<file path="config.mk">
export PLATFORM = ihp-sg13g2
export DESIGN_NAME = byte_serial_adder
export DESIGN_NICKNAME = d
export VERILOG_FILES = /design/src/rtl/bsa_pkg.sv /design/src/rtl/byte_serial_adder_cra.sv /design/src/rtl/byte_serial_adder.sv
export SDC_FILE = /design/constraint.sdc
export NUM_CORES = 1
export LEC_CHECK = 0
export BUFFER_PORTS_ARGS = -buffer_cell sg13g2_buf_2
export CELL_PAD_IN_SITES_DETAIL_PLACEMENT = 2
export CELL_PAD_IN_SITES_GLOBAL_PLACEMENT = 2
export CORE_MARGIN = 30
export CORE_UTILIZATION = 30
export DETAILED_ROUTE_END_ITERATION = 7
export GPL_TIMING_DRIVEN = 0
export PLACE_DENSITY_LB_ADDON = 0.1
export REMOVE_ABC_BUFFERS = 1
export SLEW_MARGIN = 20
export SYNTH_ARGS = -nofsm -noshare
export SYNTH_HDL_FRONTEND = slang
export SYNTH_SLANG_ARGS = --single-unit
</file>
<file path="constraint.sdc">
create_clock -name clk -period 3.3 [get_ports clk]
set_clock_uncertainty 0.2 [all_clocks]
set_input_delay 0.165 -clock clk [delete_from_list [all_inputs] [get_ports clk]]
set_output_delay 0.165 -clock clk [all_outputs]
set_load 0.005 [all_outputs]
</file>
<file path="src/rtl/bsa_pkg.sv">
`default_nettype none
// ============================================================================
//  Module      : bsa_pkg
//  Description : Shared definitions for byte_serial_adder (byte width and
//                FSM state encoding).
//  Revision    : 1.0  initial release
// ============================================================================
package bsa_pkg;

    localparam int BYTE_W = 8;

    typedef enum logic [1:0] {
        IDLE = 2'd0,
        RUN  = 2'd1,
        DONE = 2'd2
    } bsa_state_t;

endpackage
`default_nettype wire

</file>
<file path="src/rtl/byte_serial_adder_cra.sv">
`default_nettype none
// ============================================================================
//  Module      : CRA
//  Description : 8-bit carry-ripple adder, sum[8] is carry-out.
//  Ports       : A, B  - 8-bit addends
//                cIn   - carry-in
//                sum   - 9-bit result {cout, sum[7:0]}
//  Revision    : 1.0  initial release
// ============================================================================
module CRA (
    input  logic [7:0] A,
    input  logic [7:0] B,
    input  logic       cIn,
    output logic [8:0] sum
);

    logic [8:0] w_c;

    assign w_c[0] = cIn;

    genvar i;
    for (i = 0; i < 8; i++) begin : g_bit
        assign sum[i]   = A[i] ^ B[i] ^ w_c[i];
        assign w_c[i+1] = (A[i] & B[i]) | (w_c[i] & (A[i] ^ B[i]));
    end

    assign sum[8] = w_c[8];

endmodule
`default_nettype wire

</file>
<file path="src/rtl/byte_serial_adder.sv">
`default_nettype none
// ============================================================================
//  Module      : byte_serial_adder
//  Description : Adds two NBYTES-wide operands one byte per clock through a
//                single 8-bit ripple slice, LSB first, with a registered carry
//                between bytes. Result = in_a + in_b + in_cin, 8*NBYTES+1 bits.
//  Ports       : clk, rst_n (async, active-low)
//                in_valid/in_ready, in_a, in_b, in_cin   - operand handshake
//                out_valid/out_ready, out_sum            - result handshake
//                out_ovf  - signed overflow, present only when the macro
//                           BSA_OVERFLOW_EN is defined
//  Revision    : 1.0  initial release
// ============================================================================
module byte_serial_adder
    import bsa_pkg::*;
#(
    parameter int NBYTES = 4
) (
    input  logic                   clk,
    input  logic                   rst_n,
    input  logic                   in_valid,
    output logic                   in_ready,
    input  logic [8*NBYTES-1:0]    in_a,
    input  logic [8*NBYTES-1:0]    in_b,
    input  logic                   in_cin,
    output logic                   out_valid,
    input  logic                   out_ready,
`ifdef BSA_OVERFLOW_EN
    output logic                   out_ovf,
`endif
    output logic [8*NBYTES:0]      out_sum
);

    localparam int                c_cnt_w = $clog2(NBYTES > 1 ? NBYTES : 2);
    localparam logic [c_cnt_w-1:0] c_last = c_cnt_w'(NBYTES - 1);

    bsa_state_t              r_state;
    bsa_state_t              w_state_nxt;
    logic [8*NBYTES-1:0]     r_a;
    logic [8*NBYTES-1:0]     r_b;
    logic                    r_carry;
    logic [c_cnt_w-1:0]      r_cnt;
    logic [8*NBYTES:0]       r_sum;
    logic [BYTE_W-1:0]       w_a;
    logic [BYTE_W-1:0]       w_b;
    logic [BYTE_W:0]         w_slice;
    int                      w_off;

    // Bit offset of the byte currently in the slice.
    assign w_off = int'(r_cnt) * BYTE_W;
    assign w_a   = r_a[w_off +: BYTE_W];
    assign w_b   = r_b[w_off +: BYTE_W];

    CRA u_slice (
        .A   (w_a),
        .B   (w_b),
        .cIn (r_carry),
        .sum (w_slice)
    );

    always_ff @(posedge clk or negedge rst_n) begin
        if (!rst_n) begin
            r_state <= IDLE;
        end else begin
            r_state <= w_state_nxt;
        end
    end

    // in_valid is deliberately ignored outside IDLE, even while leaving DONE.
    always_comb begin
        w_state_nxt = r_state;
        case (r_state)
            IDLE:    if (in_valid)        w_state_nxt = RUN;
            RUN:     if (r_cnt == c_last) w_state_nxt = DONE;
            DONE:    if (out_ready)       w_state_nxt = IDLE;
            default:                      w_state_nxt = IDLE;
        endcase
    end

    always_ff @(posedge clk or negedge rst_n) begin
        if (!rst_n) begin
            r_a     <= '0;
            r_b     <= '0;
            r_carry <= 1'b0;
            r_cnt   <= '0;
            r_sum   <= '0;
        end else begin
            case (r_state)
                IDLE: begin
                    if (in_valid) begin
                        r_a     <= in_a;
                        r_b     <= in_b;
                        r_carry <= in_cin;
                        r_cnt   <= '0;
                    end
                end
                RUN: begin
                    r_sum[w_off +: BYTE_W] <= w_slice[BYTE_W-1:0];
                    r_carry                <= w_slice[BYTE_W];
                    if (r_cnt == c_last) begin
                        r_sum[8*NBYTES] <= w_slice[BYTE_W];
                    end else begin
                        r_cnt <= r_cnt + c_cnt_w'(1);
                    end
                end
                default: ;
            endcase
        end
    end

`ifdef BSA_OVERFLOW_EN
    logic r_ovf;

    // Overflow = carry into MSB xor carry out of MSB; carry-in to bit 7 is
    // recovered as a7 ^ b7 ^ s7.
    always_ff @(posedge clk or negedge rst_n) begin
        if (!rst_n) begin
            r_ovf <= 1'b0;
        end else if (r_state == IDLE && in_valid) begin
            r_ovf <= 1'b0;
        end else if (r_state == RUN && r_cnt == c_last) begin
            r_ovf <= w_a[BYTE_W-1] ^ w_b[BYTE_W-1] ^ w_slice[BYTE_W-1] ^ w_slice[BYTE_W];
        end
    end

    assign out_ovf = r_ovf;
`endif

    assign in_ready  = (r_state == IDLE);
    assign out_valid = (r_state == DONE);
    assign out_sum   = r_sum;

endmodule
`default_nettype wire

</file>
==> results.yml, run 1 <==
status:
  status: "finished with violations"
  violations: "max-fanout violations"
placed_design:
  post-dp-hpwl_um: 18500
  io_buffers: 103
  globalplace.congestion: 0.525
die:
  start_util: 0.303
  fp-row-count: 46
  dieArea_mm2: 0.0552
  taps: 0
  die_x_um: 235
  ios: 104
  core_mm2: 0.0303
  die_h_um: 235
clock_network:
  clk_path_buf_depth: 2
  cts_root_buffer: "buf_8"
  cts_setup_buffers: 0
  clk_pin_slew_ns: 0.03
  htreeDepth: 4
  clock_sink_count: 102
  clk_latency_ns: 0.30
  cts_buffers: 17
  cts_tree: "done"
sta:
  finalHoldViolations: 0
  fin_crit_sh: 0.807
  drv_slew: 0
  relSlewSlack: 0.818
  clock.fmax_ghz: 0.376
  fanout_violations: 1
  setup_tns_ns: 0
  fin_crit_ns: 2.66
  rsz0062_at_grt: "false"
  tightest_slew_ns: 0.457
  finalSetupViolCount: 0
synthesis:
  synth_top_area_frac: 0.544
  synth.most_common_cell: "dfrbpq_1"
  ys.flop_type: "dfrbpq_1"
  ys_warn_count: 1
  synth.avg_cell_area_um2: 21.7
  synth_cell_types: 31
  synth_area_leaders: "dfrbpq_1 (54%), mux2_1 (13%), mux4_1 (7.1%)"
  synth_top_cell_by_area: "dfrbpq_1"
  ys_seq_area_frac: 0.544
  synthTopCellsByCount: "dfrbpq_1 (102), mux2_1 (68), o21ai_1 (32)"
  netlist_area_mm2: 0.00918
  post_synth_inst_count: 423
  ys_seq_elements: 102
route:
  firstDrtPassIters: 4
  via_per_inst: 6.14
  finalWirelength_um: 23200
  drc: 0
  wl_per_cell_um: 36.3
  drtIter0Drc: 165
  ant_nets: 0
  vias: 3926
cells_and_area:
  fin_util: 0.396
  drive_above_1_share: 0.194
  nNetsFinal: 700
  diodes: 0
  area_growth_pct: 30.6
hold_path:
  hold_class: "in2async"
global_route:
  grt_pass1_vias: 4495
  track_usage: 0.0571
  antenna_found_initial: 0
  overflow: 0
  grt_max_degree: 17
  grt_pass1_wl_um: 34600
setup_path:
  crit_path_start_kind: "flop"
  crit_required_ns: 3.28
  cp-end-kind: "flop"
  worst-endpoint-arrival_ns: 2.64
  crit_type: "reg2reg"
  path_max_fanout: 8
run:
  cap_violations: 0
worst max-delay path: stages (launching register included):
cell and delay, ns:
dfrbpq_1 0.17, buf_1 0.14, buf_1 0.24, buf_1 0.30, mux4_1 0.24, a22oi_1 0.09
a221oi_1 0.28, a21o_1 0.24, buf_1 0.20, buf_1 0.22, or4_1 0.15, nand3_1 0.07
cells by family after synthesis:
group	Yosys count	synth area share
AOI/OAI and AO/OA	63	0.0685
xor gates and xnor gates	15	0.0237
and+or+nand+nor	117	0.110
muxes	85	0.205
DFF	102	0.544
buffers and inverters	41	0.0486
registers in the layout, indices dropped and copies added, names as in the netlist:
register	flops
r_a	32
r_b	32
out_sum	33
r_cnt	2
r_state	2
r_carry	1
layer usage:
layer,vias up,global-route usage,wire length (µm)
Metal5,-,0,0
Metal4,0,0,112
Metal3,21,0.0985,11100
Metal2,1850,0.133,12000
Metal1,2055,-,-
area by class of cell:
cell class / instances / area (µm²)
clock buffer: 17 / 749
multi-input combinational: 280 / 3740
clock inverter: 10 / 54.4
timing repair buffer: 221 / 2400
fill: 1942 / 18300
inverter: 9 / 49.0
sequential: 102 / 5000
what timing repair did:
| action | in CTS | in global routing |
|---|---|---|
| hold endpoints to repair | 68 | 0 |
| resized for setup | 0 | 0 |
| hold buffers | 67 | 0 |
final timing paths:
path                             startpoint           to  slack [ns]  cells past startpoint
worst max-delay path               r_cnt[1]  out_sum[21]        0.64                     11
worst min-delay path                  rst_n      r_a[21]        0.09                      2
worst max register to register     r_cnt[1]  out_sum[21]        0.64                     11
worst min register to register  out_sum[20]  out_sum[20]        0.09                      2
max in group asynchronous             rst_n      r_a[20]        2.01                      5
min in group clk                out_sum[20]  out_sum[20]        0.09                      2
per-stage QoR:
stage,std cells,worst slack (ns),area [µm²],hold WS [ns]
finish,639,0.638,12000,0.0859
global route,639,0.438,12000,0.106
CTS,639,0.600,12000,0.0864
detailed placement,545,0.615,10100,0.0775
global placement,494,0.287,9720,0.0703
floorplan,391,0.947,8780,0.0620
placed cells by master, fill, tap and decap left out, types with 5 or more instances in the layout:
cell type / instances
nor2_1: 20
nand2b_1: 6
a22oi_1: 12
nand2_1: 31
buf_2: 103
nand4_1: 7
buf_1: 51
buf_16: 16
dfrbpq_1: 102
o21ai_1: 32
nor3_1: 8
a21oi_1: 12
xnor2_1: 11
dlygate4sd3_1: 67
inv_1: 19
a221oi_1: 5
mux2_1: 68
nand3_1: 29
mux4_1: 17
Power of run 1 is left out: the tool's default activity adds up to more than one toggle a clock period on the data nets, which glitch-free logic cannot reach.
==> run 2: changes to the inputs <==
Clock period 3.3 ns to 2.7 ns, I/O delays scaled along.
==> results.yml, run 2 (same netlist as run 1, synthesis figures left out) <==
sta:
  finalSetupViolCount: 0
  fin_crit_sh: 0.917
  finalHoldViolations: 0
  fanout_violations: 1
  relSlewSlack: 0.818
  setup_ws_ns: 0.225
  tightest_slew_ns: 0.457
  clock.fmax_ghz: 0.404
  fin_crit_ns: 2.47
  rsz0062_at_grt: "false"
  timing.hold.ws_ns: 0.0562
  drv_slew: 0
  setup_tns_ns: 0
clock_network:
  clk_latency_ns: 0.30
  cts_setup_buffers: 0
  htreeDepth: 4
  clock_sink_count: 102
  cts_root_buffer: "buf_8"
  clk_pin_slew_ns: 0.03
  clk_path_buf_depth: 2
  cts_tree: "done"
  cts_buffers: 17
hold_path:
  hold_class: "in2async"
cells_and_area:
  diodes: 0
  largest_reg_flops: 33
  final_cell_mix: "buf_2 (106), dfrbpq_1 (102), mux2_1 (68)"
  fillers: 1939
  multi_input_area_mm2: 0.00374
  drive_above_1_share: 0.199
  area_growth_pct: 30.6
  final_common_cell: "buf_2"
  regArea_mm2: 0.00500
  nNetsFinal: 700
route:
  drc: 0
  highest-signal-layer: "Metal4"
  drt-metal2-wl_um: 12000
  via_per_inst: 6.14
  firstDrtPassIters: 4
  finalWirelength_um: 23200
  wl_metal3_um: 11100
  wl_per_cell_um: 36.3
  dr_wl_metal4_um: 112
  vias: 3923
  ant_nets: 0
  drtIter0Drc: 163
placed_design:
  globalplace.congestion: 0.525
  io_buffers: 103
  pre_cts_slack_ns: 0.0153
  post-dp-hpwl_um: 18500
setup_path:
  cp-end-kind: "flop"
  worst-endpoint-arrival_ns: 2.46
  crit_path_start_kind: "flop"
  crit_required_ns: 2.68
  crit_type: "reg2reg"
  path_max_fanout: 8
die:
  taps: 0
  dieArea_mm2: 0.0552
  die_h_um: 235
  start_util: 0.303
  die_x_um: 235
  ios: 104
  fp-row-count: 46
  core_mm2: 0.0303
status:
  violations: "max-fanout violations"
  status: "finished with violations"
global_route:
  grt_pass1_wl_um: 34600
  antenna_found_initial: 0
  grt_max_degree: 17
  track_usage: 0.0571
  grt_pass1_vias: 4495
  overflow: 0
run:
  cap_violations: 0
==> run 2: critical path, stage by stage, from the launching register on <==
cell and delay, ns:
dfrbpq_1 0.17, buf_1 0.14, buf_2 0.19, buf_2 0.20, mux4_1 0.21, a22oi_1 0.09
a221oi_1 0.28, a21o_1 0.24, buf_1 0.20, buf_1 0.22, or4_1 0.15, nand3_1 0.07
==> run 2: area by class of cell <==
type                       instances  share of cell area
clock inverter                    10             0.00454
multi-input combinational        280               0.312
clock buffer                      17              0.0625
sequential                       102               0.417
inverter                           9             0.00409
timing repair buffer             221               0.200
==> run 2: per-layer routing <==
metal	track usage	up-vias
Metal1	-	2055
Metal2	0.133	1847
Metal3	0.0985	21
Metal4	0	0
Metal5	0	-
==> run 2: through the flow <==
stage	cell area, µm²	util	std cells
2_1_floorplan	8780	-	391
3_3_place_gp	9720	0.321	494
3_5_place_dp	10100	0.333	545
4_1_cts	12000	0.396	639
5_1_grt	12000	0.396	639
6_report	12000	0.396	639
==> run 2: final timing paths <==
kind / start / to / slack, ns / cells after the start
max reg2reg: r_cnt[1] / out_sum[21] / 0.23 / 11
min in group clk: out_sum[20] / out_sum[20] / 0.09 / 2
max: r_cnt[1] / out_sum[21] / 0.23 / 11
max in group asynchronous: rst_n / r_a[20] / 1.44 / 5
min: rst_n / r_a[21] / 0.06 / 2
min reg2reg: out_sum[20] / out_sum[20] / 0.09 / 2
==> run 2: timing repair <==
item,in CTS,in global routing
resized for setup,0,3
setup endpoints to repair,0,8
hold endpoints to repair,68,0
hold buffers,67,0
Power of run 2 is left out for the same reason.
